[config.mk]
export PLATFORM = ihp-sg13g2
export DESIGN_NAME = rfphoenix_mem_resp_sched
export DESIGN_NICKNAME = d
export VERILOG_FILES = /design/src/rtl/rfphoenix_mem_resp_sched.sv
export SDC_FILE = /design/constraint.sdc
export NUM_CORES = 1
export LEC_CHECK = 0
export ABC_AREA = 1
export BUFFER_PORTS_ARGS = -buffer_cell sg13g2_buf_2
export CORE_MARGIN = 25
export CORE_UTILIZATION = 48
export CTS_CLUSTER_DIAMETER = 100
export DETAILED_ROUTE_END_ITERATION = 16
export GPL_ROUTABILITY_DRIVEN = 0
export PLACE_DENSITY_LB_ADDON = 0.05
export SYNTH_ARGS = -nofsm -noshare
export SYNTH_HDL_FRONTEND = slang
export SYNTH_SLANG_ARGS = --single-unit
[constraint.sdc]
create_clock -name clk -period 3.1 [get_ports clk]
set_input_delay 0.155 -clock clk [delete_from_list [all_inputs] [get_ports clk]]
set_output_delay 0.155 -clock clk [all_outputs]
set_load 0.02 [all_outputs]
[src/rtl/rfphoenix_mem_resp_sched.sv]
// Memory-response scheduler: round-robin arbitration onto the response FIFO write port,
// and a drain FSM from the FIFO head to a valid/ready writeback port with rollback discard.
package rfphoenix_mem_pkg;
    localparam int unsigned NTHREADS = 4;
    localparam int unsigned TW       = $clog2(NTHREADS);

    typedef struct packed {
        logic          v;
        logic [TW-1:0] thread;
        logic [7:0]    tag;
        logic [31:0]   res;
    } MemoryArg_t;
endpackage

module rfphoenix_mem_resp_sched
    import rfphoenix_mem_pkg::*;
#(
    parameter int unsigned NREQ = 3,
    parameter int unsigned DEP  = 16,
    parameter int unsigned CW   = 16
) (
    input  logic                    clk,
    input  logic                    rst,
    input  logic [NREQ-1:0]         req,
    input  MemoryArg_t [NREQ-1:0]   req_data,
    output logic [NREQ-1:0]         ack,
    output logic                    fifo_wr,
    output MemoryArg_t              fifo_di,
    input  logic [$clog2(DEP)-1:0]  fifo_cnt,
    output logic                    fifo_rd,
    input  MemoryArg_t              fifo_dout,
    input  logic                    fifo_empty,
    input  logic [NTHREADS-1:0]     rollback,
    output logic                    wb_valid,
    output MemoryArg_t              wb_data,
    input  logic                    wb_ready,
    output logic [CW-1:0]           drop_cnt
);
    localparam int unsigned RRW = $clog2(NREQ);
    localparam int unsigned DW  = CW + 1;

    typedef enum logic [1:0] {
        IDLE = 2'd0,
        LOAD = 2'd1,
        HOLD = 2'd2
    } rd_state_e;

    logic [NREQ-1:0] ack_q, ack_d;
    logic            fifo_wr_q, fifo_wr_d;
    MemoryArg_t      fifo_di_q, fifo_di_d;
    logic [RRW-1:0]  rr_q, rr_d;
    logic            fifo_rd_q, fifo_rd_d;
    logic            wb_valid_q, wb_valid_d;
    MemoryArg_t      wb_data_q, wb_data_d;
    logic [CW-1:0]   drop_cnt_q, drop_cnt_d;
    rd_state_e       state_q, state_d;

    logic            room;
    logic [NREQ-1:0] eligible;
    logic            grant_found;
    logic [RRW-1:0]  grant_idx;
    logic            wr_drop;
    logic            rd_drop;
    logic [DW-1:0]   drop_sum;

    function automatic logic [RRW-1:0] wrap_idx(input logic [RRW-1:0] base, input int unsigned off);
        return RRW'((32'(base) + off) % NREQ);
    endfunction

    // Write arbiter; the in-flight write counts against room so the FIFO is never overfilled
    always_comb begin
        ack_d       = '0;
        fifo_wr_d   = 1'b0;
        fifo_di_d   = fifo_di_q;
        rr_d        = rr_q;
        wr_drop     = 1'b0;
        grant_found = 1'b0;
        grant_idx   = '0;
        room        = (32'(fifo_cnt) + 32'(fifo_wr_q)) < (DEP - 1);
        eligible    = req & ~ack_q;
        for (int unsigned k = 0; k < NREQ; k++) begin
            if (!grant_found && eligible[wrap_idx(rr_q, k)]) begin
                grant_found = 1'b1;
                grant_idx   = wrap_idx(rr_q, k);
            end
        end
        if (room && grant_found) begin
            ack_d[grant_idx] = 1'b1;
            rr_d             = wrap_idx(grant_idx, 1);
            if (rollback[req_data[grant_idx].thread]) begin
                wr_drop = 1'b1;
            end else begin
                fifo_wr_d = 1'b1;
                fifo_di_d = req_data[grant_idx];
            end
        end
    end

    // Read FSM: fifo_rd is high during LOAD, wb_valid high during HOLD
    always_comb begin
        state_d    = state_q;
        fifo_rd_d  = 1'b0;
        wb_valid_d = 1'b0;
        wb_data_d  = wb_data_q;
        rd_drop    = 1'b0;
        case (state_q)
            IDLE: begin
                if (!fifo_empty) begin
                    state_d   = LOAD;
                    fifo_rd_d = 1'b1;
                end
            end
            LOAD: begin
                wb_data_d = fifo_dout;
                if (!fifo_dout.v || rollback[fifo_dout.thread]) begin
                    rd_drop = 1'b1;
                    state_d = IDLE;
                end else begin
                    state_d    = HOLD;
                    wb_valid_d = 1'b1;
                end
            end
            HOLD: begin
                if (wb_ready) begin
                    state_d = IDLE;
                end else if (rollback[wb_data_q.thread]) begin
                    rd_drop = 1'b1;
                    state_d = IDLE;
                end else begin
                    wb_valid_d = 1'b1;
                end
            end
            default: state_d = IDLE;
        endcase
    end

    // Saturating drop counter; both sides may drop in the same cycle
    always_comb begin
        drop_sum   = DW'(drop_cnt_q) + DW'(wr_drop) + DW'(rd_drop);
        drop_cnt_d = drop_sum[CW] ? {CW{1'b1}} : drop_sum[CW-1:0];
    end

    always_ff @(posedge clk or posedge rst) begin
        if (rst) begin
            ack_q      <= '0;
            fifo_wr_q  <= 1'b0;
            fifo_di_q  <= '0;
            rr_q       <= '0;
            fifo_rd_q  <= 1'b0;
            wb_valid_q <= 1'b0;
            wb_data_q  <= '0;
            drop_cnt_q <= '0;
            state_q    <= IDLE;
        end else begin
            ack_q      <= ack_d;
            fifo_wr_q  <= fifo_wr_d;
            fifo_di_q  <= fifo_di_d;
            rr_q       <= rr_d;
            fifo_rd_q  <= fifo_rd_d;
            wb_valid_q <= wb_valid_d;
            wb_data_q  <= wb_data_d;
            drop_cnt_q <= drop_cnt_d;
            state_q    <= state_d;
        end
    end

    assign ack      = ack_q;
    assign fifo_wr  = fifo_wr_q;
    assign fifo_di  = fifo_di_q;
    assign fifo_rd  = fifo_rd_q;
    assign wb_valid = wb_valid_q;
    assign wb_data  = wb_data_q;
    assign drop_cnt = drop_cnt_q;

endmodule
* Word level (Yosys, flattened, before mapping) *
Cells that the tools add are included.

storage, ports and cells
  word-level logic and storage cells = 95
  input bits = 187
  output and inout port bits = 108
  flip-flop bits (word level) = 112

operators by class
  equal/unequal tests = 4
  order comparisons = 9
  reduce and logical (&&, ||, !) cells = 11
  muxes and demuxes = 43
  bitwise operators = 3
  add/sub/neg operators = 6
  divide/modulo/power cells = 4

operators with widths
  operator                                                              count
  32-bit by 2-bit modulo with 32-bit output, second input constant      3
  43-bit binary-select mux with 2-bit select                            1
  43-bit two-way mux                                                    1
  2-bit by 2-bit modulo with 32-bit output, second input constant       1
  1-bit two-way mux                                                     22
  2-bit by 3-bit < comparator with 1-bit output, second input constant  7
  16-bit by 1-bit adder with 17-bit output                              1
  17-bit by 1-bit adder with 17-bit output                              1
  16-bit two-way mux                                                    1
  2-bit two-way mux                                                     7
  1-bit binary-select mux with 2-bit select                             6
  2-bit by 1-bit adder with 3-bit output, second input constant         2
  2-bit one-hot mux with 3 select lines                                 1
  4-bit by 1-bit adder with 5-bit output                                1
  5-bit by 4-bit < comparator with 1-bit output, second input constant  1
  1-bit logical AND                                                     4
  1-bit one-hot mux with 2 select lines                                 2
  2-bit AND reduction                                                   2
  2-bit by 2-bit adder with 3-bit output, second input constant         1
  3-bit AND                                                             1
  1-bit zero test                                                       3
  3-bit two-way mux                                                     1
  3-bit inequality test, second input constant                          1
  3-bit NOT                                                             1
  other kinds (8)                                                       8

* Longest topological paths before layout *
Gate-level depths: netlist of the first run.

  word-level depth = 20
  mapped depth = 28
  gate-level depth less buffers = 25

* Worst setup path after synthesis of the first run *
No wires, ideal clock.

  path type = reg2reg
  from = register ack_q[2], in the netlist ack[2]
  to = register drop_cnt_q[11], in the netlist drop_cnt[11]
  path slack = 0.461 ns
  data required time = 2.982 ns
  arrival time = 2.522 ns
  clock period less this slack = 2.639 ns
  buffers on the path = 4
  setup time = 0.118 ns
  cell stages (with the launch flop) = 26
  cell sequence = dfrbpq_1 nand2b_1 inv_1 nand2_1 nand3_1 nor3_1 a21oi_1 buf_4 nand2_2 buf_8 nor2_2 nor2_2 nand3_1 nand2_1 nand3_1 nand2_2 nand4_1 nor3_2 nand4_1 nor3_2 nand3_1 nor2_1 nand3_1 buf_4 buf_8 nand2_1

between the ends
  word-level cells in the longest chain between the ends = 20
  elaborated cells on any way between the ends = 28
  those cells by class = add/sub (2); mux (19); bitwise (2); reduce/logical (5)

ends and longest elaborated chain
  item                                        line  text
  start: declaration                          48    logic [NREQ-1:0] ack_q, ack_d;
  start signal: assignment                    155   ack_q <= ack_d;
  3-bit NOT *                                 80    eligible = req & ~ack_q;
  3-bit AND *                                 80
  1-bit binary-select mux with 2-bit select   82    if (!grant_found && eligible[wrap_idx(rr_q, k)]) begin
  1-bit two-way mux (implied by the code)     82
  1-bit two-way mux                           82
  1-bit zero test                             82
  1-bit logical AND                           82
  1-bit two-way mux                           82
  [5 not listed]                              n/a
  1-bit binary-select mux with 2-bit select   90    if (rollback[req_data[grant_idx].thread]) begin
  1-bit two-way mux (implied by the code)     90
  1-bit two-way mux                           90
  1-bit two-way mux *                         87    if (room && grant_found) begin
  16-bit by 1-bit adder with 17-bit output *  139   drop_sum = DW'(drop_cnt_q) + DW'(wr_drop) + DW'(rd_drop);
  17-bit by 1-bit adder with 17-bit output *  139
  16-bit two-way mux *                        140   drop_cnt_d = drop_sum[CW] ? {CW{1'b1}} : drop_sum[CW-1:0];
  via drop_cnt_d[11]                          55    logic [CW-1:0] drop_cnt_q, drop_cnt_d;
  end signal: assignment                      162   drop_cnt_q <= drop_cnt_d;
  end: declaration                            55

Mark *: on every way through the listed nets, which the timed path passes. The rest lies on a longest branch. The select of a mux whose other input is x is not followed.
A chain may end at the register's enable or synchronous reset.

* Worst setup path after layout of the first run *
  from = register rr_q[1]
  to = register drop_cnt_q[0], in the netlist drop_cnt[0]

between the ends
  word-level cells in the longest chain between the ends = 19
  elaborated cells on any way between the ends = 31
  those cells by class = add/sub (4); div (3); mux (19); reduce/logical (5)

ends and longest elaborated chain
  item                                                                                                line  text
  start: declaration                                                                                  51    logic [RRW-1:0] rr_q, rr_d;
  start signal: assignment                                                                            158   rr_q <= rr_d;
  parallel branches: the longest is 15 deep, another holds 32-bit by 2-bit modulo with 32-bit output  n/a
  1-bit two-way mux *                                                                                 87
  16-bit by 1-bit adder with 17-bit output *                                                          139
  17-bit by 1-bit adder with 17-bit output *                                                          139
  16-bit two-way mux *                                                                                140
  via drop_cnt_d[0]                                                                                   55

Mark *: on every way through the listed nets, which the timed path passes. The select of a mux whose other input is x is not followed.

==> results of run 1 <==
how the worst max path moves through the flow:
stage / startpoint / to / slack, ns / cells after the start
CTS: rr_q[0]$_DFFE_PP0P_ / drop_cnt[9]$_DFF_PP0_ / 0.01 / 25
global route: rr_q[1]$_DFFE_PP0P_ / drop_cnt[0]$_DFF_PP0_ / -0.12 / 34
finish: rr_q[1]$_DFFE_PP0P_ / drop_cnt[0]$_DFF_PP0_ / 0.15 / 33
floorplan: ack[2]$_DFF_PP0_ / drop_cnt[11]$_DFF_PP0_ / 0.46 / 25
global placement: rr_q[0]$_DFFE_PP0P_ / drop_cnt[8]$_DFF_PP0_ / 0.1 / 23
detailed placement: rr_q[0]$_DFFE_PP0P_ / drop_cnt[10]$_DFF_PP0_ / -0.11 / 25
critical path: cells and delay by family, from the launching register on:
kind / cells / cell delay (ns)
AO/OA/AOI/OAI: 2 / 0.26
XOR/XNOR: 1 / 0.18
buffers and inverters: 21 / 1.43
flip-flops: 1 / 0.22
AND/OR/NAND/NOR: 9 / 0.75
cells in the mapped netlist:
master	n
mux2_1	82
dfrbpq_1	112
and3_1	1
inv_4	1
buf_1	23
xnor2_1	10
nand3_1	10
xor2_1	1
a21oi_1	8
inv_1	31
buf_8	2
nand2_1	41
o21ai_1	15
or2_1	1
nor2_1	135
nand2_2	6
nand4_1	4
a22oi_1	3
nand3b_1	1
nor2b_1	3
nor2_2	3
nand2b_1	12
nand2b_2	1
nor3_1	45
nor3_2	2
buf_4	2
flip-flops by register name, summed over array words and instances (netlist names):
signal / flops
fifo_di: 43
wb_data: 43
drop_cnt: 16
ack: 3
rr_q: 2
state_q: 2
fifo_rd: 1
fifo_wr: 1
wb_valid: 1
kinds of logic (layout without fill, tap and decap cells):
group | count (synthesis) | in the layout | share of synthesized area (%)
mux | 82 | 82 | 15.0
xor+xnor | 11 | 11 | 1.61
simple gates | 265 | 265 | 21.5
compound gates | 26 | 26 | 2.43
buf+inv | 59 | 428 | 4.26
flops | 112 | 112 | 55.2
per-layer routing:
layer   GRT usage, %  part of all wire, %  vias to the layer above
Metal1             -                    -                     2646
Metal4         0.372                  2.8                        2
Metal2          24.9                   56                     2251
Metal3          14.0                   41                       98
Metal5             0                0.025                        -
through the flow:
| stage | setup TNS, ns | hold WS (ns) | std cells | power [mW] |
|---|---|---|---|---|
| after CTS | 0 | 0.0301 | 891 | 6.86 |
| after floorplan | 0 | 0.210 | 555 | 4.76 |
| final | 0 | 0.0462 | 924 | 6.92 |
| after global placement | 0 | 0.256 | 872 | 5.61 |
| after detailed placement | -0.883 | 0.261 | 872 | 5.67 |
| after global routing | -0.295 | 0.0113 | 924 | 7.34 |
final cells by class:
class / instances / area, um2 / area share (%)
clock buffers: 17 / 749 / 5.45
inverters: 32 / 181 / 1.32
multi-input cells: 384 / 4040 / 29.4
flip-flops and latches: 112 / 5490 / 39.9
repair buffers: 379 / 3300 / 24.0
power by group through the flow:
stage / sequential [mW] / clock [mW] / combinational (mW)
after floorplan: 3.19 / 0 / 1.57
after global placement: 2.92 / 0 / 2.70
after detailed placement: 2.93 / 0 / 2.74
after CTS: 2.92 / 1.19 / 2.75
after global routing: 2.96 / 1.23 / 3.14
final: 2.91 / 1.16 / 2.85
what timing repair did:
item                                    in CTS  in global routing
setup buffers                                1                 33
endpoints found under the setup margin       8                 16
resized for setup                            0                  8
pin swaps                                    1                  9
hold buffers                                 1                  0
endpoints found under the hold margin        2                  0
==> out/qor.txt, run 1 <==
Reg clk slew, reported paths - 0.03 ns
Hold Fails Final Rpt - 0
clk sink count - 112
commonest cells after routing, fill and taps aside - 298 x buf_2, 135 x nor2_1, 111 x dfrbpq_1, 82 x mux2_1, 80 x buf_1
CTS tree - done
fraction of layout cells with a size suffix above 1 - 36.0%
area share of the largest cell type after synthesis - 55.2%
Gate power share - 41.1%
Worst R2R Setup Slack - 0.15 ns
Period minus WS final - 2.95 ns
hold_sp - fifo_dout[5]
FP Rows - 37
most common cell after layout, fill and taps aside - buf_2
net switching power - 2.09 mW
# diodes - 0
Cell Area, Synth - 9930 um2
total iterations of the first detailed-routing run - 5
initial antenna violation count - 0
count of cell types in the netlist - 26
design area - 13800 um2
Startpoint Class - register
LEAKAGE - 491 nW
die footprint - 37600 um2
CTS root buf - buf_8
clock power share - 16.8%
grt total ovfl - 0
Crit Path Class - register to register
Net Sw Frac - 30.2%
max-cap viol count - 0
routed wire length - 28000 um
Post-DRT Antenna Nets - 0
pins over their fanout limit - 1
failing checks - max-fanout violations
crit-path most repeated cell - buf_1
Area Overhead vs Synth - 38.5%
slowest stage cell on the critical path - dfrbpq_1
WL Metal4 - 793 um
crit path max fanout - 5
core area - 20000 um2
Seq/Total Area, Yosys - 55.2%
DR WL Metal3 - 11600 um
R2R depth - 33
io pins - 295
TAP cells - 0
count of final max-slew check failures - 0
fin crit share - 95.1%
DRC violations left - 0
critical path arrival - 3.12 ns
WP data required - 3.28 ns
Total GRT Usage - 9.50%
Starting Density - 49.7%
Max Root-Sink Buffers - 2
DRT Metal2 WL - 15600 um
Util after Layout - 68.8%
CTS Buf Count - 17
first-pass GRT wire length - 38800 um
Filler cells - 992
die height - 194 um
Setup crit end kind - register
Crit path largest cell delay - 0.22 ns
Nets - 1113
worst vdd ir - 8.88 mV
worst reg2reg startpoint - rr_q[1]$_DFFE_PP0P_
Area contributors post-synth - dfrbpq_1 55%, mux2_1 15%, nor2_1 9.9%
detail-routed via count per cell - 5.41
Avg Synthesized Cell Area - 17.9 um2
Syn Nets - 742
DRT iter0 DRCs - 290
Hold Crit Class - primary input to register
Synth Register Bits - 112
setup slack after layout - 0.153 ns
H-tree Lvls - 4
endpoints failing setup - 0
Area after DPL - 12700 um2
DP HPWL - 23800 um
status - finished, violations left
Max Fclk - 0.339 GHz
I/O Buffers - 294
dpl ws - -0.114 ns
R2R Path End - drop_cnt[0]$_DFF_PP0_
Power Dens Cells - 503 nW/um2
drt wl/cell - 30.3 um
register share of total power - 42.1%
Clock Latency Late Sink - 0.30 ns
vias in the first global route - 5184
Worst Hold Endpoint - wb_data[5]$_DFFE_PP0P_
area leader, netlist - dfrbpq_1
pin count of the biggest net entering global routing - 17
Worst-Margin Slew - 0.249 ns
internal power - 4.83 mW
Worst Clk Skew - 0.0180 ns
relative slew slack - 90.1%
Hold Crit Depth - 2
via count - 4997
Cells after Synth - 555
Die Width - 194 um
Yosys warning count - 1
No activity file was read; power rests on OpenSTA's default activity.
==> run 2, diff against run 1 <==
--- a/config.mk
+++ b/config.mk
@@ -12,7 +12,7 @@
 export CTS_CLUSTER_DIAMETER = 100
 export DETAILED_ROUTE_END_ITERATION = 16
 export GPL_ROUTABILITY_DRIVEN = 0
-export PLACE_DENSITY_LB_ADDON = 0.05
+export PLACE_DENSITY = 0.84
 export SYNTH_ARGS = -nofsm -noshare
 export SYNTH_HDL_FRONTEND = slang
 export SYNTH_SLANG_ARGS = --single-unit
==> run 2 against run 1 <==
Against the previous run: the run still ends with max-fanout violations unresolved; final area is 1.1% higher; via count is 6.4% higher; largest cell class unchanged; die area stayed put; utilization is 0.73 points higher; critical endpoint is now rr_q[1]$_DFFE_PP0P_; clock-buffer cell count stayed put; clock skew is 0.012 ns lower; routed wire length is 4.0% higher; hold slack better by 0.0022 ns; clock power hardly changed; sequential power hardly changed; register-to-register slack worse by 0.11 ns; first-iteration DRC count stayed put.
==> out/qor.txt, run 2 (synthesis gave the netlist of run 1 again) <==
via count - 5315 (+6.4%)
worst vdd ir - 19.1 mV (+110%)
core area - 20000 um2 (unchanged)
register share of total power - 41.4% (-0.7 points)
first-pass GRT wire length - 38700 um (-0.33%)
Nets - 1133 (+1.8%)
Reg clk slew, reported paths - 0.03 ns (about the same)
WP data required - 3.25 ns (-0.03 ns)
H-tree Lvls - 4 (unchanged)
Util after Layout - 69.5% (+0.73 points)
LEAKAGE - 491 nW (about the same)
Worst Clk Skew - 0.00613 ns (-0.0119 ns)
status - finished, violations left
crit-path most repeated cell - buf_1
Net Sw Frac - 31.1% (+0.95 points)
fin crit share - 98.5% (+3.5 points)
CTS root buf - buf_8
drt wl/cell - 30.9 um (+1.8%)
commonest cells after routing, fill and taps aside - 295 x buf_2, 135 x nor2_1, 110 x dfrbpq_1, 103 x buf_1, 82 x mux2_1
Hold WS - 0.0484 ns (+0.00221 ns)
Worst-Margin Slew - 0.335 ns (+0.0859 ns)
detail-routed via count per cell - 5.63 (+4.1%)
die footprint - 37600 um2 (unchanged)
Crit Path Class - register to register
pins over their fanout limit - 1 (unchanged)
Max Fclk - 0.327 GHz (-3.5%)
Hold Fails Final Rpt - 0 (unchanged)
Post-DRT Antenna Nets - 0 (unchanged)
CTS tree - done
most common cell after layout, fill and taps aside - buf_2
DRT iter0 DRCs - 290 (unchanged)
total iterations of the first detailed-routing run - 4 (-1)
Hold Crit Class - primary input to register
endpoints failing setup - 0 (unchanged)
Final Non-Filler Cells - 944 (+2.2%)
Clock Latency Late Sink - 0.29 ns (about the same)
Filler cells - 932 (-6.0%)
fraction of layout cells with a size suffix above 1 - 35.2% (-0.87 points)
slowest stage cell on the critical path - dfrbpq_2
Setup crit end kind - register
DRT Metal2 WL - 17600 um (+13%)
critical path arrival - 3.20 ns (+0.08 ns)
WL Metal4 - 1060 um (+34%)
io pins - 295 (unchanged)
setup slack after layout - 0.0456 ns (-0.108 ns)
Crit path largest cell delay - 0.20 ns (-0.02 ns)
DR WL Metal3 - 10400 um (-10%)
Die Width - 194 um (unchanged)
Period minus WS final - 3.05 ns (+0.108 ns)
count of final max-slew check failures - 0 (unchanged)
TAP cells - 0 (unchanged)
design area - 13900 um2 (+1.1%)
Max Root-Sink Buffers - 2 (unchanged)
Power Dens Cells - 507 nW/um2 (+0.78%)
Area after DPL - 12700 um2 (+0.11%)
pin count of the biggest net entering global routing - 17 (unchanged)
vias in the first global route - 5072 (-2.2%)
failing checks - max-fanout violations
Startpoint Class - register
dpl ws - -0.0346 ns (+0.0792 ns)
CTS Buf Count - 17 (unchanged)
Total GRT Usage - 9.45% (-0.042 points)
Starting Density - 49.7% (unchanged)
# diodes - 0 (unchanged)
I/O Buffers - 294 (unchanged)
clk sink count - 112 (unchanged)
net switching power - 2.20 mW (+5.1%)
relative slew slack - 86.6% (-3.4 points)
grt total ovfl - 0 (unchanged)
DP HPWL - 23300 um (-2.0%)
FP Rows - 37 (unchanged)
crit path max fanout - 4 (-1)
# placed instances - 874 (+0.23%)
Buf/Inv on CP - 27 (+29%)
routed wire length - 29100 um (+4.0%)
clock power share - 16.7% (about the same)
DRC violations left - 0 (unchanged)
Gate power share - 41.9% (+0.8 points)
initial antenna violation count - 0 (unchanged)
max-cap viol count - 0 (unchanged)
internal power - 4.86 mW (+0.46%)
Area Overhead vs Synth - 40.0%
die height - 194 um (unchanged)
CP top delay family - buffers and inverters
==> run 2: cell count changes in the layout (fill, tap and decap cells not counted), sizes merged <==
cell,before,now
buf,395,415
==> run 2: area by class of cell <==
class	count	area (um2)	area share, %
Multi-Input combinational cell	384	4050	29.1
Inverter	32	180	1.29
Clock buffer	17	749	5.39
Timing Repair Buffer	399	3440	24.7
Sequential cell	112	5490	39.5
==> run 2: power by group through the flow <==
| stage | clock (mW) | sequential, mW | combinational (mW) |
|---|---|---|---|
| 6_report | 1.18 | 2.92 | 2.96 |
| 5_1_grt | 1.24 | 2.96 | 3.22 |
| 4_1_cts | 1.19 | 2.92 | 2.76 |
| 3_5_place_dp | 0 | 2.92 | 2.75 |
| 3_3_place_gp | 0 | 2.91 | 2.71 |
| 2_1_floorplan | 0 | 3.19 | 1.57 |
==> run 2: final timing paths <==
check / start / endpoint / slack (ns) / cells past startpoint
worst max-delay path: rr_q[0]$_DFFE_PP0P_ / rr_q[1]$_DFFE_PP0P_ / 0.05 / 35
worst min-delay path: fifo_dout[19] / wb_data[19]$_DFFE_PP0P_ / 0.05 / 2
worst max register to register: rr_q[0]$_DFFE_PP0P_ / rr_q[1]$_DFFE_PP0P_ / 0.05 / 35
worst min register to register: state_q[0]$_DFFE_PP0P_ / state_q[0]$_DFFE_PP0P_ / 0.27 / 1
max in group asynchronous: rst / wb_data[42]$_DFFE_PP0P_ / 2.07 / 6
min in group asynchronous: rst / fifo_di[34]$_DFFE_PP0P_ / 0.16 / 2
==> run 2: metrics by stage <==
| step | TNS (ns) | total power [mW] |
|---|---|---|
| 2_1_floorplan | 0 | 4.76 |
| 3_3_place_gp | 0 | 5.62 |
| 3_5_place_dp | -0.212 | 5.67 |
| 4_1_cts | 0 | 6.87 |
| 5_1_grt | -2.62 | 7.42 |
| 6_report | 0 | 7.05 |
==> run 2: repair_timing <==
| action | 4_1_cts | 5_1_grt |
|---|---|---|
| pin swaps | 1 | 9 |
| hold buffers | 1 | 0 |
| endpoints found under the setup margin | 10 | 16 |
| gates resized for setup | 0 | 8 |
| endpoints found under the hold margin | 2 | 0 |
| setup buffers | 1 | 51 |
==> run 2: layer usage <==
| layer | up-vias | global-route usage, % | part of all wire [%] |
|---|---|---|---|
| Metal1 | 2695 | - | - |
| Metal2 | 2457 | 27.3 | 61 |
| Metal3 | 163 | 12.2 | 36 |
| Metal4 | 0 | 0.0960 | 3.6 |
| Metal5 | - | 0 | 0 |
==> run 3, diff against run 2 <==
--- a/config.mk
+++ b/config.mk
@@ -13,6 +13,7 @@
 export DETAILED_ROUTE_END_ITERATION = 16
 export GPL_ROUTABILITY_DRIVEN = 0
 export PLACE_DENSITY = 0.84
+export SETUP_SLACK_MARGIN = 0.1
 export SYNTH_ARGS = -nofsm -noshare
 export SYNTH_HDL_FRONTEND = slang
 export SYNTH_SLANG_ARGS = --single-unit
==> run 3 against run 2 <==
Against the previous run: the run ends with max-fanout violations, negative setup slack unresolved; non-clock buffer count is 9 higher; cell count grew 0.95%; routed wire length up 2.0%; hold slack about the same; sequential power is essentially flat; flip-flop and latch count is the same; power is 0.86% higher; clock power barely moved; die area did not move; critical endpoint unchanged; largest cell class unchanged; largest power group unchanged.
==> out/qor.txt, run 3 (synthesis gave the netlist of run 1 again) <==
register share of total power - 41.0% (-0.4 points)
Nets - 1142 (+0.79%)
Total GRT Usage - 9.46% (about the same)
LEAKAGE - 488 nW (-0.63%)
clk sink count - 112 (unchanged)
Worst-Margin Slew - 0.336 ns (+0.000991 ns)
H-tree Lvls - 4 (unchanged)
Die Width - 194 um (unchanged)
Filler cells - 921 (-1.2%)
hold_sp - fifo_dout[19]
R2R Path End - rr_q[1]$_DFFE_PP0P_
I/O Buffers - 294 (unchanged)
Gate power share - 42.4% (+0.5 points)
register area - 5490 um2 (unchanged)
core area - 20000 um2 (unchanged)
total iterations of the first detailed-routing run - 4 (unchanged)
Clock Latency Late Sink - 0.29 ns (about the same)
io pins - 295 (unchanged)
critical path arrival - 3.26 ns (+0.06 ns)
Area after DPL - 12700 um2 (unchanged)
crit path max fanout - 4 (unchanged)
endpoints failing setup - 1 (+1)
pin count of the biggest net entering global routing - 17 (unchanged)
CTS Buf Count - 17 (unchanged)
design area - 14000 um2 (+0.54%)
Startpoint Class - register
Setup crit end kind - register
fin crit share - 100% (+1.7 points)
worst vdd ir - 7.45 mV (-61%)
Post-DRT Antenna Nets - 0 (unchanged)
RSZ-0062 raised after global routing - yes
relative slew slack - 86.6% (about the same)
net switching power - 2.23 mW (+1.5%)
Reg clk slew, reported paths - 0.03 ns (about the same)
vias in the first global route - 5074 (+0.039%)
TAP cells - 0 (unchanged)
Worst R2R Setup Slack - -0.008 ns (-0.05 ns)
drt wl/cell - 31.2 um (+1.0%)
Worst Hold Endpoint - wb_data[19]$_DFFE_PP0P_
# diodes - 0 (unchanged)
DRT iter0 DRCs - 339 (+17%)
Hold Crit Depth - 2 (unchanged)
detail-routed via count per cell - 5.67 (+0.70%)
CTS tree - done
R2R depth - 35 (unchanged)
CTS root buf - buf_8
count of final max-slew check failures - 0 (unchanged)
Max Fclk - 0.322 GHz (-1.7%)
dpl ws - -0.0346 ns (unchanged)
most common cell after layout, fill and taps aside - buf_2
failing checks - max-fanout violations, negative setup slack
Power Dens Cells - 509 nW/um2 (+0.32%)
Max Root-Sink Buffers - 2 (unchanged)
area of the multi-input gates - 4050 um2 (+0.18%)
worst reg2reg startpoint - rr_q[0]$_DFFE_PP0P_
status - finished, violations left
Period minus WS final - 3.11 ns (+0.0539 ns)
grt total ovfl - 0 (unchanged)
commonest cells after routing, fill and taps aside - 295 x buf_2, 135 x nor2_1, 112 x buf_1, 110 x dfrbpq_1, 82 x mux2_1
WP data required - 3.25 ns (about the same)
die footprint - 37600 um2 (unchanged)
Net Sw Frac - 31.3% (+0.20 points)
fraction of layout cells with a size suffix above 1 - 35.2% (about the same)
FP Rows - 37 (unchanged)
slowest stage cell on the critical path - dfrbpq_2
Hold Fails Final Rpt - 0 (unchanged)
routed wire length - 29700 um (+2.0%)
internal power - 4.88 mW (+0.56%)
Hold Crit Class - primary input to register
Area Overhead vs Synth - 40.7%
die height - 194 um (unchanged)
DP HPWL - 23300 um (unchanged)
max-cap viol count - 0 (unchanged)
DRC violations left - 0 (unchanged)
via count - 5403 (+1.7%)
setup slack after layout - -0.00827 ns (-0.0539 ns)
Crit Path Class - register to register
initial antenna violation count - 0 (unchanged)
clock power share - 16.6% (about the same)
first-pass GRT wire length - 38700 um (about the same)
pins over their fanout limit - 1 (unchanged)
Crit path largest cell delay - 0.20 ns (about the same)
Worst Clk Skew - 0.00515 ns (-0.000983 ns)
Starting Density - 49.7% (unchanged)
crit-path most repeated cell - buf_1
==> run 3: layout make-up <==
class                   instances  share of cell area (%)
flip-flops and latches        112                    39.3
multi-input cells             384                    29.0
repair buffers                408                    25.1
clock buffers                  17                    5.36
inverters                      32                    1.30
==> run 3: worst max path at each step <==
stage	slack, ns	from	depth (start not counted)	to
5_1_grt	-0.25	rr_q[0]$_DFFE_PP0P_	35	rr_q[1]$_DFFE_PP0P_
4_1_cts	0.16	rr_q[0]$_DFFE_PP0P_	25	drop_cnt[2]$_DFF_PP0_
2_1_floorplan	0.46	ack[2]$_DFF_PP0_	25	drop_cnt[11]$_DFF_PP0_
3_5_place_dp	-0.03	rr_q[0]$_DFFE_PP0P_	25	drop_cnt[2]$_DFF_PP0_
3_3_place_gp	0.17	rr_q[1]$_DFFE_PP0P_	21	drop_cnt[5]$_DFF_PP0_
6_report	-0.008	rr_q[0]$_DFFE_PP0P_	35	rr_q[1]$_DFFE_PP0P_
==> run 3: critical path: cells and delay by family (launching register included) <==
kind	cells	cell delay, ns
buf+inv	27	1.93
flops	1	0.20
compound gates	1	0.07
simple gates	7	0.77
==> run 3: per-stage QoR <==
step           power (mW)  TNS (ns)  utilization [%]  std cells  hold slack (ns)
3_3_place_gp         5.62         0             63.7        874            0.255
4_1_cts              6.87         0             67.6        896           0.0307
5_1_grt              7.48     -2.46             69.9        953           0.0172
2_1_floorplan        4.76         0                -        555            0.210
6_report             7.11  -0.00827             69.9        953           0.0483
3_5_place_dp         5.67    -0.212             63.7        874            0.264
==> run 3: layer usage <==
layer | wire length (um) | track usage [%] | vias to the layer above
Metal1 | - | - | 2718
Metal2 | 18000 | 27.3 | 2499
Metal3 | 10500 | 12.2 | 186
Metal4 | 1250 | 0.0960 | 0
Metal5 | 0 | 0 | -
==> run 3: repair_timing <==
item	4_1_cts	5_1_grt
endpoints found under the setup margin	14	16
hold endpoints to repair	2	0
setup buffers	4	57
gates resized for setup	0	11
hold buffers	1	0
pin swaps	1	15
==> run 3: power groups by stage <==
stage	Clock (mW)	Combinational [mW]	Sequential, mW
6_report	1.18	3.02	2.92
4_1_cts	1.19	2.76	2.92
3_3_place_gp	0	2.71	2.91
3_5_place_dp	0	2.75	2.92
2_1_floorplan	0	1.57	3.19
5_1_grt	1.25	3.27	2.96
